[src/rtl/vga_timing_pkg.sv]
// Shared 640x480@60 VGA timing constants and the sync-decoder FSM encoding.
package vga_timing_pkg;
  localparam int H_VISIBLE     = 640;
  localparam int H_FRONT_PORCH = 16;
  localparam int H_SYNC_PULSE  = 96;
  localparam int H_BACK_PORCH  = 48;
  localparam int H_TOTAL       = 800;
  localparam int V_VISIBLE     = 480;
  localparam int V_FRONT_PORCH = 10;
  localparam int V_SYNC_PULSE  = 2;
  localparam int V_BACK_PORCH  = 33;
  localparam int V_TOTAL       = 525;

  // Counter values that coincide with the leading (falling) edge of each sync pulse.
  localparam logic [9:0] H_SYNC_START = 10'(H_VISIBLE + H_FRONT_PORCH);
  localparam logic [9:0] V_SYNC_START = 10'(V_VISIBLE + V_FRONT_PORCH);

  typedef enum logic [1:0] {
    SEARCH  = 2'd0,
    ACQUIRE = 2'd1,
    LOCKED  = 2'd2
  } sync_state_e;
endpackage

[src/rtl/vga_sync_edge.sv]
// Registers one active-low sync input and flags its falling edge (prev=1, cur=0).
module vga_sync_edge (
  input  logic CLK,
  input  logic RESET,
  input  logic i_sync,
  output logic o_fall
);
  logic r_cur;
  logic r_prev;

  // Both stages reset high so no false fall is seen coming out of reset.
  always_ff @(posedge CLK or posedge RESET) begin
    if (RESET) begin
      r_cur  <= 1'b1;
      r_prev <= 1'b1;
    end else begin
      r_cur  <= i_sync;
      r_prev <= r_cur;
    end
  end

  assign o_fall = r_prev & ~r_cur;
endmodule

[src/rtl/vga_sync_decoder.sv]
// Recovers hc/vc position from raw hsync/vsync and tracks lock with a SEARCH/ACQUIRE/LOCKED FSM.
module vga_sync_decoder
  import vga_timing_pkg::*;
#(
  parameter int LOCK_LINES = 4,
  parameter int TIMEOUT    = 1023
) (
  input  logic       CLK,
  input  logic       RESET,
  input  logic       hsync_in,
  input  logic       vsync_in,
  output logic [9:0] hc_out,
  output logic [9:0] vc_out,
  output logic       is_blanking,
  output logic       locked,
  output logic       frame_start,
  output logic       sync_err
);
  localparam int         CW      = (LOCK_LINES < 1) ? 1 : $clog2(LOCK_LINES + 1);
  localparam logic [CW-1:0] CNT_MAX = CW'(LOCK_LINES);
  localparam logic [9:0] TO_VAL  = 10'(TIMEOUT);
  localparam logic [9:0] H_LAST  = 10'(H_TOTAL - 1);
  localparam logic [9:0] V_LAST  = 10'(V_TOTAL - 1);
  localparam logic [9:0] V_PRE   = V_SYNC_START - 10'd1;
  localparam logic [9:0] H_GOOD  = 10'(H_TOTAL);
  localparam logic [9:0] H_VIS   = 10'(H_VISIBLE);
  localparam logic [9:0] V_VIS   = 10'(V_VISIBLE);

  logic          w_hfall, w_vfall;
  logic          w_hwrap, w_good, w_timeout, w_viol;
  logic [9:0]    r_hc, r_vc, r_period;
  logic [CW-1:0] r_good;
  logic          r_err;
  sync_state_e   r_state;

  vga_sync_edge u_hedge (.CLK(CLK), .RESET(RESET), .i_sync(hsync_in), .o_fall(w_hfall));
  vga_sync_edge u_vedge (.CLK(CLK), .RESET(RESET), .i_sync(vsync_in), .o_fall(w_vfall));

  assign w_hwrap   = (r_hc == H_LAST) && !w_hfall;
  assign w_good    = (r_period == H_GOOD);
  // A fall in the same cycle as the saturation point wins: no timeout.
  assign w_timeout = (r_period == TO_VAL) && !w_hfall;
  assign w_viol    = (w_hfall && !w_good) || w_timeout ||
                     (w_vfall && !((r_hc == H_LAST) && (r_vc == V_PRE)));

  // Position and period counters free-run in every state.
  always_ff @(posedge CLK or posedge RESET) begin
    if (RESET) begin
      r_hc     <= '0;
      r_vc     <= '0;
      r_period <= '0;
    end else begin
      if (w_hfall)               r_hc <= H_SYNC_START;
      else if (r_hc == H_LAST)   r_hc <= '0;
      else                       r_hc <= r_hc + 1'b1;

      if (w_vfall)               r_vc <= V_SYNC_START;
      else if (w_hwrap)          r_vc <= (r_vc == V_LAST) ? '0 : r_vc + 1'b1;

      if (w_hfall)               r_period <= 10'd1;
      else if (r_period != TO_VAL) r_period <= r_period + 1'b1;
    end
  end

  always_ff @(posedge CLK or posedge RESET) begin
    if (RESET) begin
      r_state <= SEARCH;
      r_good  <= '0;
      r_err   <= 1'b0;
    end else begin
      r_err <= 1'b0;
      case (r_state)
        SEARCH: begin
          if (w_hfall) begin
            r_state <= ACQUIRE;
            r_good  <= '0;
          end
        end
        ACQUIRE: begin
          if (w_hfall)
            r_good <= !w_good ? '0 : (r_good == CNT_MAX) ? r_good : r_good + 1'b1;
          if (w_vfall && (r_good >= CNT_MAX)) r_state <= LOCKED;
          else if (w_timeout)                 r_state <= SEARCH;
        end
        LOCKED: begin
          if (w_viol) begin
            r_err   <= 1'b1;
            r_state <= SEARCH;
          end
        end
        default: r_state <= SEARCH;
      endcase
    end
  end

  assign hc_out      = r_hc;
  assign vc_out      = r_vc;
  assign locked      = (r_state == LOCKED);
  assign is_blanking = !(locked && (r_hc < H_VIS) && (r_vc < V_VIS));
  assign frame_start = locked && (r_hc == '0) && (r_vc == '0);
  assign sync_err    = r_err;
endmodule

[config.mk]
export PLATFORM = asap7
export DESIGN_NAME = vga_sync_decoder
export DESIGN_NICKNAME = d
export VERILOG_FILES = /design/src/rtl/vga_timing_pkg.sv /design/src/rtl/vga_sync_edge.sv /design/src/rtl/vga_sync_decoder.sv
export SDC_FILE = /design/constraint.sdc
export NUM_CORES = 1
export LEC_CHECK = 0
export BUFFER_PORTS_ARGS = -buffer_cell BUFx2_ASAP7_75t_R
export CORE_ASPECT_RATIO = 1.4
export CORE_MARGIN = 1.2
export CORE_UTILIZATION = 46
export CORNER = BC
export CTS_CLUSTER_SIZE = 24
export DETAILED_ROUTE_END_ITERATION = 6
export GPL_TIMING_DRIVEN = 1
export PLACE_DENSITY_LB_ADDON = 0.12
export SYNTH_ARGS = -nofsm -noshare
export SYNTH_HDL_FRONTEND = slang
export SYNTH_SLANG_ARGS = --single-unit
[constraint.sdc]
# times in ps, capacitances in fF
create_clock -name CLK -period 280 [get_ports CLK]
set_input_delay 14 -clock CLK [delete_from_list [all_inputs] [get_ports CLK]]
set_output_delay 14 -clock CLK [all_outputs]
set_load 3 [all_outputs]
[asap7_excerpts/config.mk]
# Some lines of asap7/config.mk
# A value set with ?= is a default, which the design's own settings replace.
export DONT_USE_CELLS          = *x1p*_ASAP7* *xp*_ASAP7*
export DONT_USE_CELLS          += SDF* ICG*
export IO_PLACER_H             ?= M4
export IO_PLACER_V             ?= M5
export MIN_ROUTING_LAYER       ?= M2
export MIN_CLK_ROUTING_LAYER   ?= M4
export MAX_ROUTING_LAYER       ?= M7
[asap7_excerpts/tech.lef]
# Some lines of asap7/lef/asap7_tech_1x_201209.lef
LAYER M1
  TYPE ROUTING ;
  DIRECTION VERTICAL ;
  PITCH 0.036 ;
  WIDTH 0.018 ;
END M1
LAYER M2
  TYPE ROUTING ;
  DIRECTION HORIZONTAL ;
  WIDTH 0.018 ;
  PITCH 0.045 0.036 ;
END M2
LAYER M3
  TYPE ROUTING ;
  DIRECTION VERTICAL ;
  PITCH 0.036 ;
  WIDTH 0.018 ;
END M3
LAYER M4
  TYPE ROUTING ;
  DIRECTION HORIZONTAL ;
  PITCH 0.048 ;
  WIDTH 0.024 ;
END M4
LAYER M5
  TYPE ROUTING ;
  DIRECTION VERTICAL ;
  PITCH 0.048 ;
  WIDTH 0.024 ;
END M5
LAYER M6
  TYPE ROUTING ;
  DIRECTION HORIZONTAL ;
  PITCH 0.064 ;
  WIDTH 0.032 ;
END M6
LAYER M7
  TYPE ROUTING ;
  DIRECTION VERTICAL ;
  PITCH 0.064 ;
  WIDTH 0.032 ;
  TYPE ROUTING ;
  DIRECTION VERTICAL ;
END M7
# Some lines of asap7/lef/asap7sc7p5t_28_R_1x_220121a.lef
SITE asap7sc7p5t
  CLASS CORE ;
  SIZE 0.054 BY 0.270 ;
END asap7sc7p5t
[asap7_excerpts/setRC.tcl]
# Some lines of asap7/setRC.tcl
# kohm/um and fF/um, for estimates until the routed wires are extracted.
set_layer_rc -layer M2 -resistance 4.62311E-02 -capacitance 1.84542E-01
set_layer_rc -layer M3 -resistance 3.63251E-02 -capacitance 1.53955E-01
set_layer_rc -layer M4 -resistance 2.03083E-02 -capacitance 1.89434E-01
set_layer_rc -layer M5 -resistance 1.93005E-02 -capacitance 1.71593E-01
set_layer_rc -layer M6 -resistance 1.18619E-02 -capacitance 1.76146E-01
set_layer_rc -layer M7 -resistance 1.25311E-02 -capacitance 1.47030E-01
set_wire_rc -signal -resistance 3.23151E-02 -capacitance 1.73323E-01
set_wire_rc -clock -resistance 5.13971E-02 -capacitance 1.44549E-01
[asap7_excerpts/cells.lib]
/* Excerpt of the cell library that the flow read, with its values unchanged. It holds, for a
   selection of cell families, the type with the most total area after synthesis of run 1. Some
   cells of the worst setup path after layout of run 1 are included. Some of that path's arcs have
   their delay table, with only the index points near the path's slews and loads. Where several
   tables fit an arc's edges, the slowest sets its delay; tables that set no delay on this path are
   left out. Further tables are examples, with their first few index points only. All files have the
   units and conditions of the first. Everything else is left out. */
/* asap7/lib/NLDM/asap7sc7p5t_AO_RVT_FF_nldm_211120.lib.gz */
library (asap7sc7p5t_AO_RVT_FF_nldm_211120) {
  delay_model : table_lookup;
  capacitive_load_unit (1,ff);
  leakage_power_unit : "1pW";
  time_unit : "1ps";
  voltage_unit : "1V";
  input_threshold_pct_fall : 50;
  input_threshold_pct_rise : 50;
  nom_temperature : 0;
  nom_voltage : 0.77;
  output_threshold_pct_fall : 50;
  output_threshold_pct_rise : 50;
  slew_lower_threshold_pct_fall : 10;
  slew_lower_threshold_pct_rise : 10;
  slew_upper_threshold_pct_fall : 90;
  slew_upper_threshold_pct_rise : 90;
  operating_conditions (PVT_0P77V_0C) {
    process : 1;
    temperature : 0;
    voltage : 0.77;
  }
  cell (AO21x1_ASAP7_75t_R) {
    area : 0.08748;
    leakage_power () {
      value : 82.0151;
    }
    pin (Y) {
      direction : output;
      function : "(A1 * A2) + (B)";
    }
    pin (A1) {
      direction : input;
      capacitance : 0.620008;
    }
    pin (A2) {
      direction : input;
      capacitance : 0.634173;
    }
    pin (B) {
      direction : input;
      capacitance : 0.634463;
    }
  }
}
/* asap7/lib/NLDM/asap7sc7p5t_INVBUF_RVT_FF_nldm_220122.lib.gz */
library (asap7sc7p5t_INVBUF_RVT_FF_nldm_211120) {
  cell (INVx1_ASAP7_75t_R) {
    area : 0.04374;
    leakage_power () {
      value : 32.6162;
    }
    pin (Y) {
      direction : output;
      function : "!A";
    }
    pin (A) {
      direction : input;
      capacitance : 0.683716;
    }
  }
}
/* asap7/lib/NLDM/asap7sc7p5t_SIMPLE_RVT_FF_nldm_211120.lib.gz */
library (asap7sc7p5t_SIMPLE_RVT_FF_nldm_250407) {
  lu_table_template (delay_template_7x7) {
    variable_1 : input_net_transition;
    variable_2 : total_output_net_capacitance;
  }
  cell (AND2x2_ASAP7_75t_R) {
    area : 0.08748;
    cell_leakage_power : 91.3895;
    leakage_power () {
      value : 91.3895;
    }
    pin (Y) {
      direction : output;
      function : "(A * B)";
    }
    pin (A) {
      direction : input;
      capacitance : 0.565527;
    }
    pin (B) {
      direction : input;
      capacitance : 0.577011;
    }
  }
  cell (NAND2x1_ASAP7_75t_R) {
    area : 0.08748;
    cell_leakage_power : 73.0228;
    leakage_power () {
      value : 73.0228;
    }
    pin (Y) {
      direction : output;
      function : "(!A) + (!B)";
    }
    pin (A) {
      direction : input;
      capacitance : 1.07898;
    }
    pin (B) {
      direction : input;
      capacitance : 1.08055;
    }
  }
  cell (NAND2x2_ASAP7_75t_R) {
    area : 0.1458;
    pin (Y) {
      direction : output;
      function : "(!A) + (!B)";
      timing () {
        related_pin : "B";
        timing_sense : negative_unate;
        timing_type : combinational;
        cell_rise (delay_template_7x7) {
          index_1 ("10, 20");
          index_2 ("1.44, 2.88");
          values ( \
            "7.92297, 10.0419", \
            "10.1703, 12.9648" \
          );
        }
      }
    }
    pin (A) {
      direction : input;
      capacitance : 2.09909;
    }
    pin (B) {
      direction : input;
      capacitance : 2.22176;
    }
  }
  cell (OR5x2_ASAP7_75t_R) {
    area : 0.13122;
    pin (Y) {
      direction : output;
      function : "(A) + (B) + (C) + (D) + (E)";
      timing () {
        related_pin : "A";
        timing_sense : positive_unate;
        timing_type : combinational;
        cell_fall (delay_template_7x7) {
          index_1 ("20, 40");
          index_2 ("2.88, 5.76, 11.52");
          values ( \
            "39.184, 44.9152, 54.1535", \
            "44.5861, 50.3027, 59.5593" \
          );
        }
      }
    }
    pin (A) {
      direction : input;
      capacitance : 0.567263;
    }
    pin (B) {
      direction : input;
      capacitance : 0.522543;
    }
    pin (C) {
      direction : input;
      capacitance : 0.520554;
    }
    pin (D) {
      direction : input;
      capacitance : 0.52043;
    }
    pin (E) {
      direction : input;
      capacitance : 0.562403;
    }
  }
  cell (XNOR2x1_ASAP7_75t_R) {
    area : 0.17496;
    pin (Y) {
      direction : output;
      function : "(A * B) + (!A * !B)";
      timing () {
        related_pin : "B";
        timing_sense : positive_unate;
        timing_type : combinational;
        when : "A";
        cell_fall (delay_template_7x7) {
          index_1 ("20, 40");
          index_2 ("0.72, 1.44, 2.88, 5.76");
          values ( \
            "17.4439, 19.1772, 22.3421, 28.3124", \
            "21.6984, 23.4853, 26.6843, 32.6886" \
          );
        }
      }
    }
    pin (A) {
      direction : input;
      capacitance : 1.68122;
    }
    pin (B) {
      direction : input;
      capacitance : 1.69924;
    }
  }
}
/* asap7/lib/NLDM/asap7sc7p5t_SEQ_RVT_FF_nldm_220123.lib */
library (asap7sc7p5t_SEQ_RVT_FF_nldm_220123) {
  lu_table_template (delay_template_7x7) {
    variable_1 : input_net_transition;
    variable_2 : total_output_net_capacitance;
  }
  power_lut_template (passive_power_template_7x1) {
    variable_1 : input_transition_time;
  }
  cell (DFFASRHQNx1_ASAP7_75t_R) {
    area : 0.37908;
    leakage_power () {
      value : 190.671;
    }
    pin (QN) {
      direction : output;
      function : "IQN";
      timing () {
        related_pin : "CLK";
        timing_sense : non_unate;
        timing_type : rising_edge;
        cell_fall (delay_template_7x7) {
          index_1 ("20, 40");
          index_2 ("1.44, 2.88, 5.76");
          values ( \
            "44.7739, 51.0991, 60.73", \
            "48.9207, 55.2367, 64.8754" \
          );
        }
      }
    }
    pin (CLK) {
      direction : input;
      capacitance : 0.503152;
      internal_power () {
        when : "(!D * !RESETN * !SETN * !QN)";
        rise_power (passive_power_template_7x1) {
          index_1 ("5, 10");
          values ( \
            "0.3345, 0.32966" \
          );
        }
      }
    }
    pin (D) {
      direction : input;
      capacitance : 0.623429;
    }
    pin (RESETN) {
      direction : input;
      capacitance : 0.802909;
    }
    pin (SETN) {
      direction : input;
      capacitance : 1.16446;
    }
    ff (IQN,IQNN) {
      clear : "!SETN";
      clocked_on : "CLK";
      next_state : "!D";
      preset : "!RESETN";
    }
  }
}
The excerpt's cells in the synthesized netlist of run 1
{ "synth_cell_usage": {"columns": ["lib_cell", "n", "area_um2"], "rows": [
  ["DFFASRHQNx1", 40, 15.163],
  ["AO21x1", 17, 1.487],
  ["INVx1", 34, 1.487],
  ["NAND2x1", 14, 1.225],
  ["AND2x2", 10, 0.875],
  ["XNOR2x1", 3, 0.525],
  ["NAND2x2", 1, 0.146],
  ["OR5x2", 1, 0.131],
  ["other types (27)", 97, 10.658],
  ["all cells", 217, 31.697]
]} }

Slew, load and delay along the final worst setup path of run 1
With extracted wires. A load is pins plus wire; the timer also models wire resistance, so a delay can differ from the table's value at that load.
{ "layout_launch": {"kind": "register to register", "launch_clk_at_ps": 38.8} }
{ "layout_path_arcs": {"columns": ["lib_cell", "pins", "edges", "input_wire_delay_ps", "input_slew_ps", "fanout", "output_load_fF", "arc_delay_ps"], "rows": [
  ["DFFASRHQNx1", "CLK -> QN", "rise -> fall", 0.0, 26.5, 6, 4.77, 58.6],
  ["OR5x2", "A -> Y", "fall -> fall", 0.1, 38.1, 6, 4.98, 47.9],
  ["OR4x2", "C -> Y", "fall -> fall", 0.6, 24.9, 11, 8.69, 46.9],
  ["OR5x1", "C -> Y", "fall -> fall", 1.4, 32.9, 2, 2.56, 41.7],
  ["XNOR2x1", "B -> Y", "fall -> fall", 0.3, 22.0, 1, 2.25, 21.3],
  ["NAND2x2", "B -> Y", "fall -> rise", 0.2, 18.0, 1, 0.78, 8.5]
]} }
{ "layout_path_end": {"arrival_time_ps": 266.4, "t_required_ps": 306.1, "setup_slack_ps": 39.7} }

==> metrics.md, run 1 <==
| Metric | Value |
|---|---|
| Share of total power in sequential cells | 44.5% |
| Actual slew at the worst max-slew pin | 107 ps |
| Max_cap viols | 0 |
| Layout Nets | 298 |
| Die X | 9.42 um |
| Avg Vias per Cell | between 5 and 6 |
| CP Data Required Time | 306 ps |
| Hpwl dp | around 440 um |
| Drt pass-1 iters | 3 |
| CP Buf/Inv Count | 0 |
| P_int | 323 uW |
| R2R Path End | vc_out[8]$_DFFE_PP0P_ |
| Seq/Total Area, Yosys | 47.8% |
| Hold Fails Final Rpt | 0 |
| Period utilisation layout | about 86% |
| Core Area | roughly 66 um^2 |
| Compound-Gate Fraction of Synth Area | 13.4% |
| Die area | approximately 120 um^2 |
| Psw | 145 uW |
| Worst EP arrival | 266 ps |
| TritonCTS clock tree | built |
| Vias in the first global route | 2,093 |
| Status | complete, no violations |
| Initial core utilization | 48.2% |
| Register bit total from synthesis | 40 |
| Critical path cell sequence | OR5x2 -> OR4x2 -> OR5x1 -> XNOR2x1 -> NAND2x2 |
| Initial DRC Count | 28 |
| Max incr delay on CP | 59 ps |
| Vias | 2,169 |
| GRT Total Usage | 6.39% |
| Final clock skew | 3.69 ps |
| Number of I/O port buffers | 27 |
| Minimum clock period | between 200 and 250 ps |
| Chip height | 12.2 um |
| Slew HR | 66.5% |
| Synthesized cell area | around 32 um^2 |
| Leakage | 20.2 nW |
| Maximum vdd drop | about 3500 uV |
| Post-DR wirelength/cell | between 1.5 and 2 um |
| Unique masters post-synth | 35 |
| Crit path max fanout | 11 |
| Post-cts sizing count | 0 |
| Critical path class | register to register |
| Fillers | 371 |
| Worst Hold Class | input pin to asynchronous set/reset pin |
| Xor and xnor area share after synthesis | 4.69% |
| Comb power frac | 21.7% |
| Routability cong. | 0.518 |
| Finish-stage setup viols | 0 |
| Diodes inserted | 0 |
| Switch share | 30.9% |
| Share of cells above drive strength 1 | 30.5% |
| Main combinational cell family by area after synthesis | simple AND/OR/NAND/NOR gates |
| Final TNS setup | 0 ps |
| Crit path max-delay family | simple AND/OR/NAND/NOR gates |
| CP max-delay cell | DFFASRHQNx1 |
| Worst Slack Setup Final | 39.7 ps |
| Routed Antenna Nets | 0 |
| Simple-gate portion of the synthesized area | 28.1% |
| GRT overflow | 0 |
| Clock H-tree levels | 2 |
| CTS Root Buffer Type | BUFx2 |
| CTS Sinks | 40 |
| R2R cell count | 5 |
| Synth-to-layout area growth | 21.9% |
| RSZ-0062 raised after global routing | no |
| Upper clock frequency limit | 4160 MHz |
| Ys flop type | DFFASRHQNx1 |
| Power density over the cells | 12,100 nW/um^2 |
| Drt drc | 0 |
| Slew Viols, Final | 0 |
| Worst slack, placed | 45.4 ps |
| Final wirelength | between 500 and 600 um |
| Synth top area share | 47.8% |
| Rows | 35 |
| Post-Synthesis Cells | 217 |
| TritonCTS Buffers | 5 |
| Async S/R FF share, synth | 100% |
| Non-Filler Instances | 365 |
| Dpl cells | 350 |
| Adder-cell share of the synthesized area | 0% |
| Synthesized area per cell | 0.146 um^2 |
| Area leader, netlist | DFFASRHQNx1 |
| Later-pin clock latency in the skew report | 39 ps |
| Clock Power Share | 33.8% |
| R2r setup slk | between 30 and 40 ps |
| Crit end category | register |
| Worst reg2reg path startpoint | hc_out[0]$_DFF_PP0_ |
| Main area contributors after synthesis | DFFASRHQNx1 (48%), AO21x1 (4.7%), INVx1 (4.7%) |
| First-pass GRT wire length | about 950 um |
| Clock Pin Slew Worst Setup and Hold Paths | 27 ps |
| Nature of the critical path startpoint | register |
| Number of placed I/O pins | 28 |
| Largest net degree at the start of global routing | 26 |
| Warnings from Yosys | 1 |
| Clock buffer depth | 2 |
[flip-flops by register name, summed over array words and instances (netlist names)]
register and flops:
hc_out 10, r_period 10, vc_out 10, r_good 3, r_state 2, sync_err 1
u_hedge.r_cur 1, u_hedge.r_prev 1, u_vedge.r_cur 1, u_vedge.r_prev 1
[worst reg2reg max path: cells and delay by family, from the launching register on]
kind | cells | stage delay (ps)
flip-flops | 1 | 59
AND/OR/NAND/NOR | 4 | 147
XOR/XNOR | 1 | 22
[layout make-up]
cell class                      count  area, um^2  area share, %
Multi-Input combinational cell    138        14.6           37.9
Clock buffer                        8        1.01           2.60
Sequential cell                    40        15.2           39.2
Timing Repair Buffer               35        2.57           6.64
Inverter                           34        1.49           3.85
Tie cell                           40        1.75           4.53
Tap cell                           70        2.04           5.28
[stage by stage]
step / hold slack (ps) / power [mW] / util [%] / cell area [um^2]
after floorplan: 4.03 / 0.294 / - / 33.4
after global placement: 15.1 / 0.312 / 56.4 / 37.1
after detailed placement: 15.1 / 0.313 / 56.4 / 37.1
after CTS: 5.61 / 0.470 / 58.7 / 38.7
after global routing: 5.18 / 0.482 / 58.7 / 38.7
final: 6.08 / 0.468 / 58.7 / 38.7
[cell usage in the layout (no fill, tap or decap), types with 3 or more instances in the layout]
master and n:
AND2x2 10, AND3x1 8, AND4x1 4, AND4x2 3
AND5x1 4, AO21x1 17, AOI21x1 3, BUFx2 39
DFFASRHQNx1 40, INVx1 34, NAND2x1 14, NOR2x1 8
OA211x2 3, OA21x2 4, OAI21x1 6, OAI22x1 3
OR2x2 7, OR2x4 4, OR3x1 9, OR3x4 3
OR4x2 5, OR5x1 4, TIEHIx1 40, XNOR2x1 3
XOR2x2 4
[cell families after synthesis]
kind of cell,after synthesis
AOI/OAI and AO/OA,40
xor gates and xnor gates,9
buffers and inverters,38
DFF,40
other,1
and+or+nand+nor,89
[per-layer routing]
| metal | up-vias | track usage, % | routed length, um |
|---|---|---|---|
| M5 | 0 | 2.02 | 19 |
| M1 | 849 | - | - |
| M2 | 1229 | 12.2 | 203 |
| M7 | - | 0 | 0 |
| M6 | 0 | 0 | 0 |
| M3 | 72 | 14.6 | 326 |
| M4 | 19 | 1.96 | 33 |
[how the worst max path moves through the flow]
stage	startpoint	to	slack [ps]	depth (start not counted)
floorplan	hc_out[3]$_DFF_PP0_	vc_out[8]$_DFFE_PP0P_	52	6
global placement	hc_out[3]$_DFF_PP0_	vc_out[8]$_DFFE_PP0P_	48	5
detailed placement	hc_out[0]$_DFF_PP0_	vc_out[8]$_DFFE_PP0P_	45	5
CTS	hc_out[0]$_DFF_PP0_	vc_out[8]$_DFFE_PP0P_	41	5
global route	hc_out[3]$_DFF_PP0_	vc_out[8]$_DFFE_PP0P_	35	5
finish	hc_out[0]$_DFF_PP0_	vc_out[8]$_DFFE_PP0P_	40	5
[cell usage after synthesis (2+ instances only)]
cell type	n
AO21x1	17
NOR3x1	2
AND2x2	10
XNOR2x2	2
OR4x2	5
AOI21x1	3
AND4x2	3
OAI21x1	6
AO32x1	2
BUFx2	3
OR5x1	4
OAI22x1	3
NAND2x1	14
XOR2x2	4
DFFASRHQNx1	40
INVx1	34
OR3x1	9
OR2x2	7
NOR2x1	8
AND3x1	8
OR2x4	4
AND5x1	4
OA211x2	3
OR3x4	3
OA21x2	4
AND4x1	4
XNOR2x1	3
[power groups by stage]
stage	registers [mW]	logic [mW]	clock network (mW)
2_1_floorplan	0.210	0.0839	0
3_3_place_gp	0.213	0.0995	0
3_5_place_dp	0.214	0.0995	0
4_1_cts	0.208	0.102	0.160
5_1_grt	0.211	0.106	0.165
6_report	0.208	0.102	0.158
[what timing repair did]
| item | CTS | global route |
|---|---|---|
| hold buffers | 7 | 0 |
| endpoints found under the hold margin | 13 | 0 |
| setup buffers | 0 | 0 |
| endpoints found under the setup margin | 0 | 0 |
Power figures use the tool's default switching activity.
==> run 2, diff against run 1 <==
--- a/config.mk
+++ b/config.mk
@@ -5,6 +5,7 @@
 export SDC_FILE = /design/constraint.sdc
 export NUM_CORES = 1
 export LEC_CHECK = 0
+export ABC_AREA = 1
 export BUFFER_PORTS_ARGS = -buffer_cell BUFx2_ASAP7_75t_R
 export CORE_ASPECT_RATIO = 1.4
 export CORE_MARGIN = 1.2
@@ -16,4 +17,6 @@
 export PLACE_DENSITY_LB_ADDON = 0.12
 export SYNTH_ARGS = -nofsm -noshare
 export SYNTH_HDL_FRONTEND = slang
+export SYNTH_HIERARCHICAL = 1
+export SYNTH_MINIMUM_KEEP_SIZE = 0
 export SYNTH_SLANG_ARGS = --single-unit
==> run 2 against run 1 <==
Effect of this change:
- register-to-register slack gained 27 ps
- via count is 15% higher
- hold slack gained 0.56 ps
- non-clock buffer count is 4 higher
- sequential power hardly changed
- clock skew is 0.41 ps lower
- total power fell by 1.7%
- largest cell class is now multi-input gates
==> metrics.md, run 2 <==
| Metric | Value |
|---|---|
| Initial DRC Count | 38 |
| Most frequent cells in the layout | INVx1 (46), BUFx2 (43), DFFASRHQNx1 (40), TIEHIx1 (40), NAND2x1 (39) |
| Leakage | 22.4 nW |
| Clock Pin Slew Worst Setup and Hold Paths | 26 ps |
| Area leader, netlist | DFFASRHQNx1 |
| Critical path class | register to output port |
| Post-DR wirelength/cell | 1.55 um |
| M2 wire length | 231 um |
| Number of I/O port buffers | 27 |
| Seq/Total Area, Yosys | between 40 and 50% |
| Share of cells above drive strength 1 | approximately 24% |
| Number of placed I/O pins | 28 |
| Clock H-tree levels | 2 |
| Max_cap viols | 0 |
| Chip height | 13.1 um |
| Routability cong. | 0.556 |
| Top cells by count, synth | INVx1 (46), DFFASRHQNx1 (40), NAND2x1 (39) |
| Core Area | between 80 and 90 um^2 |
| TritonCTS clock tree | built |
| First-pass GRT wire length | about 1200 um |
| Unique masters post-synth | 27 |
| Later-pin clock latency in the skew report | ~40 ps |
| Final wirelength | 677 um |
| Setup bufs post-CTS | 0 |
| Async S/R FF share, synth | 100% |
| Hold Fails Final Rpt | 0 |
| Worst EP arrival | approximately 200 ps |
| CP Data Required Time | 266 ps |
| Main area contributors after synthesis | DFFASRHQNx1 (40%), NAND2x1 (9.0%), NOR2x1 (8.1%) |
| Post-Synthesis Cells | 281 |
| CTS Sinks | 40 |
| Minimum clock period | 214 ps |
| Crit path max fanout | 5 |
| Slew Viols, Final | 0 |
| GRT overflow | 0 |
| Final instance area | 44.8 um^2 |
| Warnings from Yosys | 34 |
| Synthesized area per cell | 0.134 um^2 |
| Initial core utilization | 47.1% |
| Power density over the cells | 10,300 nW/um^2 |
| Post-DP Area | between 40 and 50 um^2 |
| TritonCTS Buffers | 5 |
| Largest net degree at the start of global routing | 37 |
| Count leader, synth | INVx1 |
| Crit end category | output port |
| M3 wire length | 390 um |
| Ys flop type | DFFASRHQNx1 |
| Final TNS setup | 0 ps |
| Avg Vias per Cell | 5.73 |
| Fillers | 481 |
| Period utilisation layout | 76.6% |
| Finish-stage setup viols | 0 |
| Clock buffer depth | 2 |
| Register bit total from synthesis | 40 |
| Rows | 39 |
| Synth-to-layout area growth | 18.7% |
| GRT Total Usage | 6.92% |
| Commonest non-fill, non-tap cell in the layout | INVx1 |
| Nature of the critical path startpoint | register |
| Drt pass-1 iters | 3 |
| Status | complete, no violations |
| Routed Antenna Nets | 0 |
| Vias | 2,503 |
| Worst Hold Class | input pin to register |
| Layout Nets | 363 |
| Die X | 10.1 um |
| Die area | 132 um^2 |
| Hpwl dp | 532 um |
| Upper clock frequency limit | approximately 4700 MHz |
| Final clock skew | between 3 and 4 ps |
| Actual slew at the worst max-slew pin | ~90 ps |
| Diodes inserted | 0 |
| CTS Root Buffer Type | BUFx2 |
| Slew HR | 72.1% |
| Maximum vdd drop | 3010 uV |
| RSZ-0062 raised after global routing | no |
| Drt drc | 0 |
| Routed wl M4 | 38 um |
| Vias in the first global route | 2,515 |
| Synth top area share | approximately 40% |
| Synthesized cell area | ~38 um^2 |
run 2: routing by layer:
metal / up-vias / global-route usage, % / part of all wire [%]
M7: - / 0 / 0
M6: 0 / 0 / 0
M5: 0 / 2.10 / 2.5
M4: 22 / 1.96 / 5.6
M3: 95 / 15.9 / 58
M2: 1392 / 13.3 / 34
M1: 994 / - / -
run 2: power by group:
part	leakage (nW)	internal, mW	switching (mW)
Combinational	17.5	0.0569	0.0767
Sequential	4.43	0.178	0.0275
Clock	0.489	0.0528	0.0681
run 2: final timing paths:
kind / from / end / slack [ps] / depth (start not counted)
worst min-delay path: vsync_in / u_vedge/r_cur$_DFF_PP1_ / 7 / 4
worst min register to register: u_vedge/r_cur$_DFF_PP1_ / u_vedge/r_prev$_DFF_PP1_ / 39 / 1
worst max-delay path: vc_out[7]$_DFFE_PP0P_ / frame_start / 66 / 4
max in group asynchronous: RESET / r_good[2]$_DFFE_PP0P_ / 232 / 5
worst max register to register: hc_out[0]$_DFF_PP0_ / vc_out[8]$_DFFE_PP0P_ / 67 / 8
min in group asynchronous: RESET / u_vedge/r_prev$_DFF_PP1_ / 8 / 5
run 2: cell type report:
| class | instances | area, um^2 | share of cell area (%) |
|---|---|---|---|
| Tie cell | 40 | 1.75 | 3.90 |
| Tap cell | 78 | 2.27 | 5.07 |
| Clock buffer | 7 | 0.671 | 1.50 |
| Inverter | 49 | 2.27 | 5.07 |
| Multi-Input combinational cell | 184 | 19.8 | 44.2 |
| Sequential cell | 40 | 15.2 | 33.8 |
| Timing Repair Buffer | 39 | 2.87 | 6.40 |
run 2: cells by family (layout without fill, tap and decap cells):
group / count (synthesis) / in the layout / share of synthesized area, %
xor gates and xnor gates: 14 / 14 / 5.94
DFF: 40 / 40 / 40.1
and+or+nand+nor: 125 / 125 / 33.2
buffers and inverters: 54 / 95 / 6.99
other: 3 / 40 / 0.347
AOI/OAI and AO/OA: 45 / 45 / 13.4
run 2: repair_timing:
item / 4_1_cts / 5_1_grt
hold endpoints to repair: 6 / 0
resized for setup: 0 / 0
hold buffers: 10 / 0
run 2: per-stage QoR:
stage	utilization (%)	hold slack, ps	setup WS, ps	std cells	total power [mW]
after floorplan	-	4.03	85.8	318	0.322
after global placement	54.2	15.1	75.2	420	0.341
final	55.9	6.64	65.5	437	0.460
after global routing	55.9	3.55	56.5	437	0.479
after detailed placement	54.2	15.1	71.3	420	0.342
after CTS	55.9	4.86	64.1	437	0.464
run 2: worst max-delay path, stage by stage, from the launching register on:
cell and delay, ps:
DFFASRHQNx1 61, AND4x1 35, AND3x1 23, AND4x1 23, BUFx2 18
==> run 3, diff against run 2 <==
==> constraint.sdc (replaced) <==
# times in ps, capacitances in fF
create_clock -name CLK -period 180 [get_ports CLK]
set_input_delay 9 -clock CLK [delete_from_list [all_inputs] [get_ports CLK]]
set_output_delay 9 -clock CLK [all_outputs]
set_load 3 [all_outputs]
==> run 3 against run 2 <==
Effect of this change:
- the flow now finishes with violations (setup timing)
- global-route usage up 0.46 points
- critical path type unchanged
- critical path depth increased by 1
- non-clock buffer count rose by 57
- wire length up 15%
==> metrics.md, run 3 (synthesis gave the netlist of run 2 again) <==
| Metric | Value |
|---|---|
| Routing usage on M4 | 1.90% |
| Initial core utilization | 47.1% |
| M2 wire length | around 260 um |
| Crit path max-delay family | simple AND/OR/NAND/NOR gates |
| Dpl cells | 447 |
| Later-pin clock latency in the skew report | 42 ps |
| Rows | 39 |
| Most frequent cells in the layout | BUFx3 (55), INVx1 (45), BUFx2 (43) |
| Commonest non-fill, non-tap cell in the layout | BUFx3 |
| M3 usage | between 15 and 20% |
| Routed Antenna Nets | 0 |
| Max_cap viols | 0 |
| Share of cells above drive strength 1 | 35.5% |
| Max incr delay on CP | 49 ps |
| CTS Sinks | 40 |
| Routability cong. | roughly 0.55 |
| TritonCTS clock tree | built |
| Synth-to-layout area growth | 32.5% |
| Die area | 132 um^2 |
| Worst Slack Setup Final | -14.0 ps |
| Nature of the critical path startpoint | register |
| Maximum vdd drop | 4280 uV |
| Number of I/O port buffers | 27 |
| GRT overflow | 0 |
| Avg Vias per Cell | 5.58 |
| Crit end category | output port |
| Period utilisation layout | 108% |
| CP Data Required Time | 171 ps |
| Chip height | 13.1 um |
| Drt pass-1 iters | 3 |
| Largest net degree at the start of global routing | 37 |
| R2r setup slk | -4 ps |
| First-pass GRT wire length | 1250 um |
| Failing checks | setup timing |
| Non-Filler Instances | ~500 |
| Critical path cell sequence | BUFx3 -> AND2x2 -> AND3x1 -> AND4x1 -> BUFx3 |
| Drt drc | 0 |
| M2 usage | 14.2% |
| Leakage | 28.6 nW |
| Slew Viols, Final | 0 |
| Clock buffer depth | 2 |
| Hold Fails Final Rpt | 0 |
| M3 wire length | roughly 450 um |
| Routed wl M4 | 51 um |
| Crit path top cell by count | BUFx3 |
| Final wirelength | 778 um |
| Post-DR wirelength/cell | approximately 1.6 um |
| Hpwl dp | between 500 and 600 um |
| Core Area | 80.2 um^2 |
| Upper clock frequency limit | 5150 MHz |
| Critical path class | register to output port |
| Layout Nets | between 400 and 500 |
| TritonCTS Buffers | 5 |
| Minimum clock period | around 190 ps |
| GRT Total Usage | 7.38% |
| Crit path max fanout | 4 |
| Worst Hold Class | input pin to register |
| Actual slew at the worst max-slew pin | 91.3 ps |
| Vias in the first global route | around 2,700 |
| Status | finished with violations |
| CTS Root Buffer Type | BUFx2 |
| Slew HR | 71.5% |
| GRT Max-Usage Layer | M3 |
| CP Buf/Inv Count | 2 |
| Power density over the cells | 15,200 nW/um^2 |
| Diodes inserted | 0 |
| Worst EP arrival | 185 ps |
| RSZ-0062 raised after global routing | yes |
| Initial DRC Count | 29 |
| CP max-delay cell | DFFASRHQNx1 |
| Clock Pin Slew Worst Setup and Hold Paths | around 33 ps |
| Number of placed I/O pins | 28 |
| Final hold slack | 10.3 ps |
| Die X | slightly above 10 um |
| Finish-stage setup viols | 9 |
| Clock H-tree levels | 2 |
| Final clock skew | about 4.3 ps |
| Vias | 2,760 |
## run 3: changes by cell type in the layout (fill, tap and decap cells not counted)
cell,previous run,this run
BUFx3,2,55
BUFx12,1,0
NOR2x1,35,34
BUFx6f,0,3
INVx2,0,1
NOR2x2,7,8
AND4x2,0,1
INVx1,46,45
AND4x1,5,4
INVx4,3,4
INVx3,0,1
INVx5,0,1
## run 3: layer usage
layer  vias up  part of all wire, %
M4          22                  6.6
M7           -                    0
M5           0                  2.7
M1        1109                    -
M2        1515                   33
M3         114                   58
M6           0                    0
## run 3: metrics by stage
| stage | power [mW] | setup WS, ps | util [%] | instance area, um^2 | setup TNS, ps |
|---|---|---|---|---|---|
| final | 0.762 | -14.0 | 62.4 | 50.0 | -46.5 |
| after global routing | 0.788 | -22.0 | 62.4 | 50.0 | -138 |
| after CTS | 0.749 | -19.1 | 60.9 | 48.8 | -51.7 |
| after detailed placement | 0.558 | 4.86 | 57.2 | 45.9 | 0 |
| after global placement | 0.557 | 6.36 | 57.2 | 45.9 | 0 |
| after floorplan | 0.501 | -13.2 | - | 39.4 | -104 |
## run 3: where the power goes
group / total, mW / internal, mW / leakage [nW] / switching [mW]
sequential: 0.309 / 0.277 / 4.43 / 0.0317
combinational: 0.272 / 0.128 / 23.7 / 0.144
clock: 0.181 / 0.0501 / 0.413 / 0.131
## run 3: cell type report
class | count | area (um^2)
Timing Repair Buffer | 96 | 8.02
Inverter | 49 | 2.29
Sequential cell | 40 | 15.2
Fill cell | 507 | 30.1
Tie cell | 40 | 1.75
Clock inverter | 3 | 0.262
Tap cell | 78 | 2.27
Clock buffer | 5 | 0.365
Multi-Input combinational cell | 184 | 19.9
## run 3: repair_timing
action | in CTS | in global routing
hold endpoints to repair | 42 | 0
hold buffers | 13 | 0
endpoints found under the setup margin | 3 | 17
pin swaps | 12 | 10
gates resized for setup | 7 | 1
setup buffers | 14 | 13
## run 3: path summary, 6_finish.rpt
| kind | from | to | cells past startpoint |
|---|---|---|---|
| worst min register to register | u_vedge/r_cur$_DFF_PP1_ | u_vedge/r_prev$_DFF_PP1_ | 1 |
| worst max-delay path | vc_out[1]$_DFFE_PP0P_ | frame_start | 5 |
| max in group asynchronous | RESET | r_period[8]$_DFFE_PP0P_ | 6 |
| worst max register to register | hc_out[0]$_DFF_PP0_ | vc_out[9]$_DFFE_PP0P_ | 9 |
| min in group asynchronous | RESET | u_hedge/r_prev$_DFF_PP1_ | 6 |
| worst min-delay path | vsync_in | u_vedge/r_cur$_DFF_PP1_ | 5 |
## run 3: worst register-to-register path, stage by stage, from the launching register on
cell and delay (ps):
DFFASRHQNx1 48, BUFx3 18, NOR2x2 9, NAND2x2 10, NOR2x2 11, NAND2x2 10
NOR2x2 12, NOR2x2 20, BUFx3 25, OAI21x1 8
